==> config.mk <==
export PLATFORM = ihp-sg13g2
export DESIGN_NAME = alu_arbiter
export DESIGN_NICKNAME = d
export VERILOG_FILES = /design/src/rtl/alu_arbiter.sv
export SDC_FILE = /design/constraint.sdc
export NUM_CORES = 1
export LEC_CHECK = 0
export BUFFER_PORTS_ARGS = -buffer_cell sg13g2_buf_2
export CAP_MARGIN = 20
export CORE_UTILIZATION = 44
export DETAILED_ROUTE_END_ITERATION = 6
export PLACE_DENSITY = 0.82
export SYNTH_ARGS = -nofsm -noshare
export SYNTH_HDL_FRONTEND = slang
export SYNTH_SLANG_ARGS = --single-unit
==> constraint.sdc <==
create_clock -name clk -period 1.2 [get_ports clk]
set_clock_uncertainty 0.15 [all_clocks]
set_input_delay 0.18 -clock clk [delete_from_list [all_inputs] [get_ports clk]]
set_output_delay 0.18 -clock clk [all_outputs]
set_load 0.05 [all_outputs]
==> src/rtl/alu_arbiter.sv <==
// alu_arbiter: shares one combinational ALU between two requesters.
// Round-robin by default; define ALU_ARB_FIXED_PRIO_EN for fixed r0 priority.
module alu_arbiter #(
    parameter int unsigned      DATA_W = 32,
    parameter int unsigned      OP_W   = 4,
    parameter logic [OP_W-1:0]  NOP_OP = '0
) (
    input  logic              clk,
    input  logic              rst,

    input  logic              r0_valid,
    output logic              r0_ready,
    input  logic [OP_W-1:0]   r0_op,
    input  logic [DATA_W-1:0] r0_a,
    input  logic [DATA_W-1:0] r0_b,
    output logic              r0_rvalid,
    input  logic              r0_rready,
    output logic [DATA_W-1:0] r0_result,
    output logic              r0_zero,
    output logic              r0_of,

    input  logic              r1_valid,
    output logic              r1_ready,
    input  logic [OP_W-1:0]   r1_op,
    input  logic [DATA_W-1:0] r1_a,
    input  logic [DATA_W-1:0] r1_b,
    output logic              r1_rvalid,
    input  logic              r1_rready,
    output logic [DATA_W-1:0] r1_result,
    output logic              r1_zero,
    output logic              r1_of,

    output logic [OP_W-1:0]   alu_op,
    output logic [DATA_W-1:0] alu_a,
    output logic [DATA_W-1:0] alu_b,
    input  logic [DATA_W-1:0] alu_c,
    input  logic              alu_zero,
    input  logic              alu_of
);

    logic              elig0;
    logic              elig1;
    logic              grant0;
    logic              grant1;

    logic              r0_rvalid_q, r0_rvalid_d;
    logic [DATA_W-1:0] r0_result_q, r0_result_d;
    logic              r0_zero_q,   r0_zero_d;
    logic              r0_of_q,     r0_of_d;

    logic              r1_rvalid_q, r1_rvalid_d;
    logic [DATA_W-1:0] r1_result_q, r1_result_d;
    logic              r1_zero_q,   r1_zero_d;
    logic              r1_of_q,     r1_of_d;

    // A requester may be accepted only if its response slot is free or draining now
    always_comb begin
        elig0 = r0_valid & (~r0_rvalid_q | r0_rready);
        elig1 = r1_valid & (~r1_rvalid_q | r1_rready);
    end

`ifdef ALU_ARB_FIXED_PRIO_EN
    // Fixed priority: r0 always wins a tie, so the EX stage never stalls on r1
    always_comb begin
        grant0 = ~rst & elig0;
        grant1 = ~rst & elig1 & ~elig0;
    end
`else
    logic last_q;
    logic last_d;

    // Round-robin: on a tie grant the requester that did not win last time
    always_comb begin
        grant0 = ~rst & elig0 & (~elig1 | last_q);
        grant1 = ~rst & elig1 & (~elig0 | ~last_q);
    end

    // Remember the most recent winner; hold when nobody is granted
    always_comb begin
        last_d = last_q;
        if (grant0) begin
            last_d = 1'b0;
        end else if (grant1) begin
            last_d = 1'b1;
        end
    end

    // Last-winner register; reset to 1 so r0 takes the first tie
    always_ff @(posedge clk) begin
        if (rst) begin
            last_q <= 1'b1;
        end else begin
            last_q <= last_d;
        end
    end
`endif

    assign r0_ready = grant0;
    assign r1_ready = grant1;

    // Steer the granted request onto the ALU, idle with a NOP otherwise
    always_comb begin
        alu_op = NOP_OP;
        alu_a  = '0;
        alu_b  = '0;
        unique case (1'b1)
            grant0: begin
                alu_op = r0_op;
                alu_a  = r0_a;
                alu_b  = r0_b;
            end
            grant1: begin
                alu_op = r1_op;
                alu_a  = r1_a;
                alu_b  = r1_b;
            end
            default: ;
        endcase
    end

    // r0 response slot: load on grant, clear valid on drain, else hold
    always_comb begin
        r0_rvalid_d = r0_rvalid_q;
        r0_result_d = r0_result_q;
        r0_zero_d   = r0_zero_q;
        r0_of_d     = r0_of_q;
        if (grant0) begin
            r0_rvalid_d = 1'b1;
            r0_result_d = alu_c;
            r0_zero_d   = alu_zero;
            r0_of_d     = alu_of;
        end else if (r0_rvalid_q & r0_rready) begin
            r0_rvalid_d = 1'b0;
        end
    end

    // r1 response slot: load on grant, clear valid on drain, else hold
    always_comb begin
        r1_rvalid_d = r1_rvalid_q;
        r1_result_d = r1_result_q;
        r1_zero_d   = r1_zero_q;
        r1_of_d     = r1_of_q;
        if (grant1) begin
            r1_rvalid_d = 1'b1;
            r1_result_d = alu_c;
            r1_zero_d   = alu_zero;
            r1_of_d     = alu_of;
        end else if (r1_rvalid_q & r1_rready) begin
            r1_rvalid_d = 1'b0;
        end
    end

    // Response registers; reset discards anything in flight
    always_ff @(posedge clk) begin
        if (rst) begin
            r0_rvalid_q <= 1'b0;
            r0_result_q <= '0;
            r0_zero_q   <= 1'b0;
            r0_of_q     <= 1'b0;
            r1_rvalid_q <= 1'b0;
            r1_result_q <= '0;
            r1_zero_q   <= 1'b0;
            r1_of_q     <= 1'b0;
        end else begin
            r0_rvalid_q <= r0_rvalid_d;
            r0_result_q <= r0_result_d;
            r0_zero_q   <= r0_zero_d;
            r0_of_q     <= r0_of_d;
            r1_rvalid_q <= r1_rvalid_d;
            r1_result_q <= r1_result_d;
            r1_zero_q   <= r1_zero_d;
            r1_of_q     <= r1_of_d;
        end
    end

    assign r0_rvalid = r0_rvalid_q;
    assign r0_result = r0_result_q;
    assign r0_zero   = r0_zero_q;
    assign r0_of     = r0_of_q;
    assign r1_rvalid = r1_rvalid_q;
    assign r1_result = r1_result_q;
    assign r1_zero   = r1_zero_q;
    assign r1_of     = r1_of_q;

endmodule
==> ihp-sg13g2_excerpts/config.mk <==
# Some lines of ihp-sg13g2/config.mk
# The design's config.mk overrides what is set with ?=.
export DONT_USE_CELLS += \
sg13g2_lgcp_1 \
sg13g2_sighold \
sg13g2_slgcp_1 \
sg13g2_dfrbp_2
export CORE_MARGIN ?= 17.5
export PLACE_DENSITY ?= 0.65
export MIN_ROUTING_LAYER    ?= Metal2
export MAX_ROUTING_LAYER    ?= Metal5
==> ihp-sg13g2_excerpts/tech.lef <==
# Some lines of ihp-sg13g2/lef/sg13g2_tech.lef
LAYER Metal1
  TYPE ROUTING ;
  DIRECTION HORIZONTAL ;
  PITCH 0.42 ;
  WIDTH 0.16 ;
END Metal1
LAYER Metal2
  TYPE ROUTING ;
  DIRECTION VERTICAL ;
  PITCH 0.48 ;
  WIDTH 0.20 ;
END Metal2
LAYER Metal3
  TYPE ROUTING ;
  DIRECTION HORIZONTAL ;
  PITCH 0.42 ;
  WIDTH 0.20 ;
END Metal3
LAYER Metal4
  TYPE ROUTING ;
  DIRECTION VERTICAL ;
  PITCH 0.48 ;
  WIDTH 0.20 ;
END Metal4
LAYER Metal5
  TYPE ROUTING ;
  DIRECTION HORIZONTAL ;
  PITCH 0.42 ;
  WIDTH 0.20 ;
END Metal5
# Some lines of ihp-sg13g2/lef/sg13g2_stdcell.lef
SITE CoreSite
  CLASS CORE ;
  SIZE 0.48 BY 3.78 ;
END CoreSite
==> ihp-sg13g2_excerpts/setRC.tcl <==
# Some lines of ihp-sg13g2/setRC.tcl
# Resistance in kohm and capacitance in pF, per um of wire. Final timing uses extracted values instead.
set_layer_rc -layer Metal2 -resistance 2.53519E-03 -capacitance 1.69121E-04
set_layer_rc -layer Metal3 -resistance 1.54329E-03 -capacitance 1.82832E-04
set_layer_rc -layer Metal4 -resistance 6.31424E-04 -capacitance 1.66454E-04
set_layer_rc -layer Metal5 -resistance 6.84051E-04 -capacitance 8.57431E-05
set_wire_rc -signal -resistance 2.07259E-03 -capacitance 1.73072E-04
set_wire_rc -clock -resistance 2.48603E-03 -capacitance 1.44812E-04
==> ihp-sg13g2_excerpts/cells.lib <==
/* An excerpt, not the whole library; the values are those that the flow read. Cells: for some kinds
   of gate, the type with the most total area after synthesis (run 1). It also covers part of the
   worst setup path after synthesis (run 1). Delay tables are given for some arcs of that path, cut
   to the rows and columns near its slews and loads. Where several tables fit an arc's edges, the
   slowest sets its delay; tables that set no delay on this path are left out. Further tables are
   examples, with their first few index points only. Other cells, attributes and tables are omitted.
   */
/* ihp-sg13g2/lib/sg13g2_stdcell_typ_1p20V_25C.lib */
library (sg13g2_stdcell_typ_1p20V_25C) {
  delay_model : table_lookup;
  capacitive_load_unit (1,pf);
  leakage_power_unit : "1pW";
  time_unit : "1ns";
  voltage_unit : "1V";
  nom_temperature : 25;
  nom_voltage : 1.2;
  operating_conditions (sg13g2_stdcell_typ_1p20V_25C) {
    process : 1;
    temperature : 25;
    voltage : 1.2;
  }
  lu_table_template (TIMING_DELAY_7x7ds1) {
    variable_1 : input_net_transition;
    variable_2 : total_output_net_capacitance;
  }
  power_lut_template (passive_POWER_7x1ds1) {
    variable_1 : input_transition_time;
  }
  cell (sg13g2_a221oi_1) {
    area : 14.5152;
    pin (Y) {
      direction : "output";
      function : "!((A1*A2)+(B1*B2)+C1)";
      max_capacitance : 0.3;
      timing () {
        related_pin : "B1";
        timing_sense : negative_unate;
        timing_type : combinational;
        when : "(A1 * !A2 * B2 * !C1)";
        cell_rise (TIMING_DELAY_7x7ds1) {
          index_1 ("0.0186, 0.0966");
          index_2 ("0.001, 0.0234");
          values ( \
            "0.0954356, 0.296232", \
            "0.122105, 0.32595" \
          );
        }
      }
    }
    pin (A1) {
      direction : "input";
      capacitance : 0.00296655;
    }
    pin (A2) {
      direction : "input";
      capacitance : 0.00300247;
    }
    pin (B1) {
      direction : "input";
      capacitance : 0.00292453;
    }
    pin (B2) {
      direction : "input";
      capacitance : 0.00302059;
    }
    pin (C1) {
      direction : "input";
      capacitance : 0.0028559;
    }
  }
  cell (sg13g2_a22oi_1) {
    area : 10.8486;
    cell_leakage_power : 138.865;
    pin (Y) {
      direction : "output";
      function : "!((A1*A2)+(B1*B2))";
      max_capacitance : 0.3;
      timing () {
        related_pin : "A2";
        timing_sense : negative_unate;
        timing_type : combinational;
        when : "(A1 * B1)";
        cell_fall (TIMING_DELAY_7x7ds1) {
          index_1 ("0.0186, 0.0966, 0.174");
          index_2 ("0.001, 0.0234");
          values ( \
            "0.0483823, 0.143352", \
            "0.0785711, 0.180684", \
            "0.0991092, 0.213344" \
          );
        }
      }
    }
    pin (A1) {
      direction : "input";
      capacitance : 0.00310361;
    }
    pin (A2) {
      direction : "input";
      capacitance : 0.00309569;
    }
    pin (B1) {
      direction : "input";
      capacitance : 0.00303787;
    }
    pin (B2) {
      direction : "input";
      capacitance : 0.00301539;
    }
  }
  cell (sg13g2_buf_2) {
    area : 9.072;
    pin (X) {
      direction : "output";
      function : "A";
      max_capacitance : 0.6;
      timing () {
        related_pin : "A";
        timing_sense : positive_unate;
        timing_type : combinational;
        cell_rise (TIMING_DELAY_7x7ds1) {
          index_1 ("0.0966, 0.174");
          index_2 ("0.001, 0.0468, 0.078");
          values ( \
            "0.0935084, 0.164723, 0.20844", \
            "0.117733, 0.190429, 0.234213" \
          );
        }
      }
    }
    pin (A) {
      direction : "input";
      capacitance : 0.00261926;
    }
  }
  cell (sg13g2_buf_8) {
    area : 23.5872;
    cell_leakage_power : 692.69;
    pin (X) {
      direction : "output";
      function : "A";
      max_capacitance : 2.4;
      timing () {
        related_pin : "A";
        timing_sense : positive_unate;
        timing_type : combinational;
        cell_rise (TIMING_DELAY_7x7ds1) {
          index_1 ("0.0186, 0.0966");
          index_2 ("0.001, 0.1872");
          values ( \
            "0.0558704, 0.128711", \
            "0.0936785, 0.167695" \
          );
        }
      }
    }
    pin (A) {
      direction : "input";
      capacitance : 0.00856578;
    }
  }
  cell (sg13g2_dfrbpq_1) {
    area : 48.9888;
    cell_leakage_power : 510.516;
    pin (Q) {
      direction : "output";
      function : "IQ";
      max_capacitance : 0.3;
      timing () {
        related_pin : "CLK";
        timing_sense : non_unate;
        timing_type : rising_edge;
        cell_rise (TIMING_DELAY_7x7ds1) {
          index_1 ("0.0186, 0.0966, 0.174");
          index_2 ("0.039, 0.0648, 0.108");
          values ( \
            "0.264872, 0.336742, 0.456284", \
            "0.303134, 0.374646, 0.494267", \
            "0.328671, 0.400172, 0.519756" \
          );
        }
      }
    }
    pin (CLK) {
      direction : "input";
      capacitance : 0.00276968;
      internal_power () {
        rise_power (passive_POWER_7x1ds1) {
          index_1 ("0.0186, 0.0966, 0.174");
          values ( \
            "0.0110468, 0.0106605, 0.0106869" \
          );
        }
      }
    }
    pin (D) {
      direction : "input";
      capacitance : 0.00141962;
    }
    pin (RESET_B) {
      direction : "input";
      capacitance : 0.00508666;
    }
    ff (IQ,IQN) {
      clear : "RESET_B'";
      clocked_on : "CLK";
      next_state : "D";
    }
  }
  cell (sg13g2_nand2b_1) {
    area : 9.072;
    cell_leakage_power : 128.618;
    pin (Y) {
      direction : "output";
      function : "!(!A_N*B)";
      max_capacitance : 0.3;
    }
    pin (A_N) {
      direction : "input";
      capacitance : 0.00224218;
    }
    pin (B) {
      direction : "input";
      capacitance : 0.00302537;
    }
  }
  cell (sg13g2_nand2b_2) {
    area : 14.5152;
    pin (Y) {
      direction : "output";
      function : "!(!A_N*B)";
      max_capacitance : 0.6;
      timing () {
        related_pin : "B";
        timing_sense : negative_unate;
        timing_type : combinational;
        cell_fall (TIMING_DELAY_7x7ds1) {
          index_1 ("0.174, 0.3294");
          index_2 ("0.001, 0.0468");
          values ( \
            "0.0602434, 0.206255", \
            "0.0761152, 0.262702" \
          );
        }
      }
    }
    pin (A_N) {
      direction : "input";
      capacitance : 0.00219968;
    }
    pin (B) {
      direction : "input";
      capacitance : 0.00561566;
    }
  }
  cell (sg13g2_nor2_1) {
    area : 7.2576;
    pin (Y) {
      direction : "output";
      function : "!(A+B)";
      max_capacitance : 0.3;
      timing () {
        related_pin : "B";
        timing_sense : negative_unate;
        timing_type : combinational;
        cell_rise (TIMING_DELAY_7x7ds1) {
          index_1 ("0.0186, 0.0966");
          index_2 ("0.0234, 0.039, 0.0648");
          values ( \
            "0.167884, 0.257977, 0.406183", \
            "0.203188, 0.293381, 0.442158" \
          );
        }
      }
    }
    pin (A) {
      direction : "input";
      capacitance : 0.00304068;
    }
    pin (B) {
      direction : "input";
      capacitance : 0.00291906;
    }
  }
}
# Word level (Yosys, flattened, before mapping)
# Index checks and enable logic that the tools add are counted.
# W data, S select, Z words.
[op_classes]
n_mux = 9
n_bitwise = 18
n_reduce_logical = 3
[op_table]
columns = ["operator", "count"]
rows = [
  ["$pmux W32 S2", 2],
  ["$and A1 B1 Y1", 8],
  ["$pmux W4 S2", 1],
  ["$mux W1", 6],
  ["$not A1 Y1", 6],
  ["$reduce_bool A2 Y1", 3],
  ["$or A1 B1 Y1", 4],
]
[totals]
register_bits = 71
in_bits = 176
out_inout_bits = 140
word_cells = 39

# Logic depth before layout (Yosys ltp)
# Gate-level depths: netlist (run 1).
[depth]
word_depth = 8
depth_mapped = 7

# Worst setup path before layout (run 1)
# OpenSTA, ideal clock, no wires.
[synth_path]
kind = "flip-flop to output port"
from = "reg r1_rvalid_q (netlist: r1_rvalid)"
to = "out alu_a[0]"
arrival_time_ns = 1.236
setup_slack_ns = -0.366
path_stages_with_launch = 8
path_buffers = 3
path_cell_list = "dfrbpq_1 -> nand2b_2 -> a221oi_1 -> buf_2 -> buf_16 -> buf_8 -> a22oi_1 -> nor2_1"
[synth_via]
elab_chain_cells = 7
[synth_lines]
columns = ["element", "line", "rtl"]
rows = [
  ["start, declared", "51", "logic r1_rvalid_q, r1_rvalid_d;"],
  ["start signal, assigned", "169", "r1_rvalid_q <= r1_rvalid_d;"],
  ["$not A1 Y1 (*)", "59", "elig1 = r1_valid & (~r1_rvalid_q | r1_rready);"],
  ["$or A1 B1 Y1 (*)", "59", ""],
  ["$and A1 B1 Y1 (*)", "59", ""],
  ["$not A1 Y1", "74", "grant0 = ~rst & elig0 & (~elig1 | last_q);"],
  ["$or A1 B1 Y1", "74", ""],
  ["$and A1 B1 Y1", "74", ""],
  ["$pmux W32 S2 (*)", "106", "unique case (1'b1)"],
  ["end, declared", "34", "output logic [DATA_W-1:0] alu_a,"],
]
# Mark *: on every way between the ends. The rest lies on a longest branch, timed or not.

# Worst setup path in the final report (run 1)
[layout_path]
from = "reg last_q"
to = "out alu_b[25]"
[layout_via]
elab_chain_cells = 4
[layout_lines]
columns = ["element", "line", "rtl"]
rows = [
  ["start, declared", "69", "logic last_q;"],
  ["start signal, assigned", "93", "last_q <= last_d;"],
  ["$not A1 Y1", "75", "grant1 = ~rst & elig1 & (~elig0 | ~last_q);"],
  ["$or A1 B1 Y1", "75", ""],
  ["$and A1 B1 Y1", "75", ""],
  ["$pmux W32 S2 (*)", "106", ""],
  ["end, declared", "35", "output logic [DATA_W-1:0] alu_b,"],
]
# Marked as above.

# The excerpt's cells in the synthesized netlist (run 1)
[synth_cells_by_type]
columns = ["cell", "count", "total_area_um2"]
rows = [
  ["dfrbpq_1", 71, 3478.2],
  ["a22oi_1", 68, 737.7],
  ["buf_8", 29, 684.0],
  ["nand2b_1", 68, 616.9],
  ["nor2_1", 69, 500.8],
  ["a221oi_1", 2, 29.0],
  ["nand2b_2", 2, 29.0],
  ["buf_2", 2, 18.1],
  ["types not in the excerpt (9)", 168, 1391.6],
  ["all cells", 479, 7485.5],
]

# Slew, load and delay along the worst setup path after synthesis (run 1)
# OpenSTA, ideal clock, no wires.
[synth_path_start]
kind = "flip-flop to output port"
launch_clk_at_ns = 0.0000
[synth_path_arcs]
columns = ["cell", "arc", "edge_in_out", "in_slew_ns", "fanout", "load_cap_pF", "cell_delay_ns"]
rows = [
  ["dfrbpq_1", "CLK->Q", "rise->rise", 0.0000, 3, 0.0586, 0.3106],
  ["nand2b_2", "B->Y", "rise->fall", 0.2444, 3, 0.0087, 0.0952],
  ["a221oi_1", "B1->Y", "fall->rise", 0.0734, 1, 0.0027, 0.1292],
  ["buf_2", "A->X", "rise->rise", 0.1033, 2, 0.0260, 0.1346],
  ["buf_16", "A->X", "rise->rise", 0.0658, 10, 0.0871, 0.0960],
  ["buf_8", "A->X", "rise->rise", 0.0372, 10, 0.0315, 0.0769],
  ["a22oi_1", "A2->Y", "rise->fall", 0.0299, 1, 0.0028, 0.0607],
  ["nor2_1", "B->Y", "fall->rise", 0.0444, 1, 0.0500, 0.3330],
]
[synth_capture]
arrival_time_ns = 1.2361
t_required_ns = 0.8700
setup_slack_ns = -0.3661

==> results of run 1 <==
-- final timing paths --
check / end / slack [ns] / startpoint / cells after the start
worst max-delay path: alu_b[25] / -0.65 / last_q$_SDFFE_PP1P_ / 9
worst min-delay path: last_q$_SDFFE_PP1P_ / 0.1 / r1_valid / 4
worst max register to register: r0_result[28]$_SDFFE_PP0P_ / -0.31 / last_q$_SDFFE_PP1P_ / 12
worst min register to register: r0_result[12]$_SDFFE_PP0P_ / 0.16 / r0_result[12]$_SDFFE_PP0P_ / 2
-- flip-flops by register name (all words and copies together) (netlist names) --
register,count
r0_rvalid,1
r0_result,32
r0_of,1
last_q,1
r0_zero,1
r1_zero,1
r1_of,1
r1_rvalid,1
r1_result,32
-- report_power, final --
group	total (uW)	switching, uW	internal (uW)
Combinational	2580	1320	1250
Clock	1740	717	1030
Sequential	3440	62.7	3380
Total	7760	2100	5660
-- cells by family (layout without fill, tap and decap cells) --
group	after synthesis	in the layout
AOI/OAI and AO/OA	142	142
buffers and inverters	53	501
other	1	71
DFF	71	71
and+or+nand+nor	212	212
-- critical path, delay by kind of cell (launching register included) --
kind,cells,cell delay [ns]
AOI/OAI and AO/OA,2,0.27
DFF,1,0.19
buffers and inverters,5,0.58
and+or+nand+nor,2,0.15
-- layer usage --
metal	track usage	share of wire
Metal5	0	0.0015
Metal4	0.02579	0.13
Metal3	0.2129	0.39
Metal2	0.4117	0.47
-- final cells by class --
class | instances | area [sq um] | share of cell area
timing repair buffer | 470 | 6887 | 0.4559
sequential | 71 | 3484 | 0.2306
multi-input combinational | 354 | 3739 | 0.2475
clock inverter | 9 | 48.99 | 0.003243
clock buffer | 17 | 391.9 | 0.02594
tie | 71 | 515.3 | 0.03411
inverter | 5 | 39.92 | 0.002642
-- placed cells by master (no fill, tap or decap) --
master	count
dfrbpq_1	68
buf_16	24
and2_1	1
inv_8	1
buf_4	10
nand2_2	43
nor2b_2	1
dfrbpq_2	3
buf_2	260
a21oi_1	32
tiehi	71
buf_1	37
a22oi_1	68
a21o_1	2
nor2_2	69
a21oi_2	38
nand2_1	27
inv_1	13
nor2b_1	1
buf_8	120
a221oi_1	2
dlygate4sd3_1	36
nand2b_2	4
nand2b_1	66
-- stage by stage --
| step | utilization | std cells |
|---|---|---|
| final | 0.9036 | 997 |
| after global routing | 0.9036 | 997 |
| after CTS | 0.8566 | 990 |
| after detailed placement | 0.6898 | 915 |
| after global placement | 0.6898 | 915 |
| after floorplan | - | 549 |
-- repair_timing --
action,4_1_cts,5_1_grt
hold buffers,36,0
endpoints found under the hold margin,69,0
setup buffers,16,9
setup endpoints to repair,134,139
pin swaps,56,44
gates resized for setup,217,115
==> results.json, run 1 <==
{
  "status": "finished, violations left",
  "failed_checks": "fanout limit, setup timing",
  "worst_slew_pin_slew_ns": 0.2223,
  "crit_type": "register to output port",
  "wl_metal2_um": 17790,
  "min_period_ns": 1.846,
  "finalSetupTns_ns": -50.60,
  "clk_latency_ns": 0.33,
  "yosys.area.top_type": "dfrbpq_1",
  "n_tap_cell": 0,
  "fanout_violations": 1,
  "metal3_length_um": 14800,
  "ctsHtreeMaxLevel": 4,
  "synth_comb_area_leader": "simple AND/OR/NAND/NOR gates",
  "dp_hpwl_um": 21080,
  "nNetsFinal": 1166,
  "synth-seq-cells": 71,
  "first_global_vias": 5690,
  "cts.sinks": 71,
  "synthTopCellsByArea": "dfrbpq_1, a22oi_1, buf_8",
  "hold_slack_ns": 0.09543,
  "synth_most_common_cell": "dfrbpq_1",
  "synth-xor-area-share": 0,
  "rsz0062_at_grt": "true",
  "clk_pin_slew_ns": 0.03,
  "start_util": 0.4479,
  "end_kind": "output port",
  "cts_tree": "done",
  "core_area_sq_um": 16720,
  "avgSynthCellArea_sq_um": 15.63,
  "routedWlPerCell_um": 37.72,
  "viasPerCell": 6.283,
  "leakage_uw": 0.3360,
  "synth_top_area_frac": 0.4647,
  "port_buffers": 315,
  "die_w_um": 165.5,
  "hold_viol": 0,
  "drtPass1Iterations": 5,
  "antenna_found_initial": 0,
  "dpl_cell_area_sq_um": 11530,
  "synth-simple-area-share": 0.2247,
  "drv_slew": 0,
  "synthFlopType": "dfrbpq_1",
  "cp_max_fo": 8,
  "crit_chain": "buf_1 -> nor2b_1 -> a221oi_1 -> buf_4 -> buf_8 -> buf_1 -> a22oi_1 -> nor2_2 -> buf_8",
  "start_kind": "register",
  "postLayoutSetupSlackWorst_ns": -0.6459,
  "fillers": 371,
  "min_path_type": "primary input to register",
  "fmax_mhz": 541.8,
  "area_delta_synth_final_pct": 101.7,
  "cts_inserted_buffers": 17,
  "drc": 0,
  "grt_pass1_wl_um": 46280,
  "ant_nets": 0,
  "critPathMaxStageDelay_ns": 0.19,
  "total_power_uw": 7759,
  "insertedDiodeCount": 0,
  "stdcell_area_sq_um": 15110,
  "synthMuxAreaShare": 0,
  "ys_seq_area_frac": 0.4647,
  "crit_required_ns": 0.87,
  "dieArea_sq_um": 27380,
  "netlist_area_sq_um": 7488,
  "place.gp.congestion": 0.5717,
  "synth_compound_area_frac": 0.1907,
  "finalWirelength_um": 37610,
  "slew_headroom": 0.9114,
  "die_h_um": 165.5,
  "layout-drive-gt1-share": 0.5747,
  "yosys_warnings": 1,
  "grt_usage": 0.1563,
  "place_ws_ns": -0.3319,
  "peakVddDrop_mv": 12.26,
  "clockRootBuffer": "buf_4",
  "yosysUniqueCellTypes": 17,
  "crit_slowest_cell": "dfrbpq_2",
  "p_per_area_nw_per_um2": 513.6,
  "clockBufferDepth": 2,
  "synthCells": 479,
  "ioPinCount": 316,
  "period_share": 1.538,
  "synth_common_cells": "dfrbpq_1, a21oi_1, nand2_1",
  "grt_max_degree": 17,
  "maxCapViolCount": 0,
  "grt.overflow.total": 0,
  "worstPathArrival_ns": 1.52,
  "setup_viol": 137,
  "wl_metal4_um": 4961,
  "dr_total_vias": 6264,
  "rows": 34,
  "dr.first_iter.drc_count": 592
}
No activity file was read; power rests on OpenSTA's default activity.
==> run 2, diff against run 1 <==
--- a/config.mk
+++ b/config.mk
@@ -12,2 +12,3 @@
 export PLACE_DENSITY = 0.82
+export SLEW_MARGIN = 25
 export SYNTH_ARGS = -nofsm -noshare
--- a/constraint.sdc
+++ b/constraint.sdc
@@ -4,2 +4,2 @@
 set_output_delay 0.18 -clock clk [all_outputs]
-set_load 0.05 [all_outputs]
+set_load 0.005 [all_outputs]
==> run 2 against run 1 <==
Compared with the run above: critical endpoint is now alu_b[13]; clock-buffer cell count stayed put; worst hold slack worse by 0.040 ns; setup slack better by 0.041 ns; cell count is 0.20% higher; first-iteration DRC count is 56% lower; via count is 10% lower; critical path depth is 1 lower; die area stayed put; design area is 12% lower; total power is 13% lower; combinational power is 39% lower; the flow still finishes with violations (fanout limit, setup timing).
==> results.json, run 2 (synthesis results as in run 1) <==
{
  "status": "finished, violations left",
  "failed_checks": "fanout limit, setup timing",
  "leakage_uw": 0.3645,
  "crit_slowest_cell": "dfrbpq_2",
  "ant_nets": 0,
  "drc": 0,
  "antenna_found_initial": 0,
  "ctsHtreeMaxLevel": 4,
  "layout-drive-gt1-share": 0.4645,
  "clockRootBuffer": "buf_4",
  "maxCapViolCount": 0,
  "worstPathArrival_ns": 1.47,
  "setup_viol": 138,
  "crit_required_ns": 0.87,
  "die_w_um": 165.5,
  "min_period_ns": 1.805,
  "grt_max_degree": 17,
  "core_area_sq_um": 16720,
  "holdPathEnd": "r0_result[14]$_SDFFE_PP0P_",
  "place.gp.congestion": 0.5786,
  "dpl_cell_area_sq_um": 11000,
  "port_buffers": 315,
  "clk_latency_ns": 0.33,
  "r2r_start": "r1_rvalid$_SDFFE_PP0P_",
  "clk_pin_slew_ns": 0.03,
  "crit_chain": "nand2b_2 -> a221oi_1 -> buf_2 -> buf_8 -> buf_1 -> a22oi_1 -> nor2_1 -> buf_2",
  "cts.sinks": 71,
  "final_common_cell": "buf_2",
  "stdcell_area_sq_um": 13320,
  "dieArea_sq_um": 27380,
  "start_util": 0.4479,
  "die_h_um": 165.5,
  "grt_usage": 0.1364,
  "cts_tree": "done",
  "n_tap_cell": 0,
  "end_kind": "output port",
  "drtPass1Iterations": 4,
  "period_share": 1.504,
  "dp_cells": 918,
  "cts_inserted_buffers": 17,
  "crit_type": "register to output port",
  "cp_max_fo": 7,
  "peakVddDrop_mv": 8.197,
  "dr_total_vias": 5634,
  "nNetsFinal": 1168,
  "ioPinCount": 316,
  "finalWirelength_um": 29730,
  "area_delta_synth_final_pct": 77.85,
  "routedWlPerCell_um": 29.75,
  "layout_common_cells": "buf_2, tiehi, a22oi_1, dfrbpq_1, nand2b_1",
  "dp_hpwl_um": 21930,
  "critPathMaxStageDelay_ns": 0.20,
  "min_path_type": "primary input to register",
  "finalSetupTns_ns": -45.08,
  "first_global_vias": 5442,
  "layout.cells.non_filler": 999,
  "fanout_violations": 1,
  "rsz0062_at_grt": "true",
  "worstHoldStart": "rst",
  "grt_pass1_wl_um": 40940,
  "dr.first_iter.drc_count": 262,
  "fmax_mhz": 554.1,
  "viasPerCell": 5.640,
  "r2r.worst_path.cells": 11,
  "place_ws_ns": -0.2872,
  "rr_endpoint": "r0_result[17]$_SDFFE_PP0P_",
  "grt.overflow.total": 0,
  "reg2reg_setup_slack_ns": -0.23,
  "clockBufferDepth": 2,
  "rows": 34,
  "postLayoutSetupSlackWorst_ns": -0.6047,
  "worst_slew_pin_slew_ns": 0.2421,
  "start_kind": "register",
  "path_common_cell": "buf_2",
  "p_per_area_nw_per_um2": 505.5,
  "insertedDiodeCount": 0,
  "drv_slew": 0,
  "slew_headroom": 0.9035,
  "holdPathStages": 3,
  "hold_viol": 0
}
## run 2: cell count changes in the layout (fill, tap and decap cells not counted), moves of 5 or more
cell     change
a21oi_2     -17
buf_16      -11
nor2_1      +64
buf_8       -66
nand2_2     -20
buf_4        -5
buf_2       +75
nand2_1     +20
nor2_2      -64
buf_1        +8
a21oi_1     +17
## run 2: through the flow
step,utilization,total power [uW],hold WS (ns)
floorplan,-,4053,0.1358
global placement,0.6576,4534,0.1407
detailed placement,0.6580,4576,0.1465
CTS,0.7679,6556,0.05611
global route,0.7966,6975,0.06499
finish,0.7966,6732,0.05566
## run 2: worst max path at each step
stage                                      start   endpoint  slack (ns)
after global placement                 r0_rready  alu_b[13]       -0.22
after detailed placement               r0_rready  alu_b[13]       -0.29
after CTS                    last_q$_SDFFE_PP1P_  alu_b[13]       -0.52
after global routing      r1_rvalid$_SDFFE_PP0P_  alu_b[13]       -0.71
after floorplan                        r1_rready   alu_a[0]        0.04
final                     r1_rvalid$_SDFFE_PP0P_  alu_b[13]       -0.60
## run 2: per-layer routing
metal | vias to the layer above | GRT usage | wire (um)
Metal5 | - | 0 | 25
Metal4 | 2 | 0.001011 | 1921
Metal3 | 273 | 0.1803 | 10870
Metal2 | 2714 | 0.3879 | 16910
Metal1 | 2645 | - | -
## run 2: repair_timing
| item | CTS | global route |
|---|---|---|
| endpoints found under the hold margin | 70 | 0 |
| gates resized for setup | 94 | 72 |
| setup buffers | 21 | 12 |
| pin swaps | 21 | 26 |
| hold buffers | 37 | 0 |
| endpoints found under the setup margin | 133 | 140 |
## run 2: report_power, final
part / internal [uW] / switching, uW
clock: 1030 / 688
combinational: 933 / 650
sequential: 3380 / 58.3
total: 5340 / 1400
## run 2: cell type report
type | instances | area (sq um)
repair buffers | 472 | 5514
clock inverters | 9 | 48.99
tie cells | 71 | 515.3
multi-input cells | 354 | 3335
flip-flops and latches | 71 | 3484
fillers | 614 | 3400
clock buffers | 17 | 391.9
inverters | 5 | 29.03
## run 2: worst max-delay path, delay by kind of cell (launching register included)
kind                   cells  cell delay (ns)
AOI/OAI and AO/OA          2             0.30
buffers and inverters      4             0.48
DFF                        1             0.20
and+or+nand+nor            2             0.17
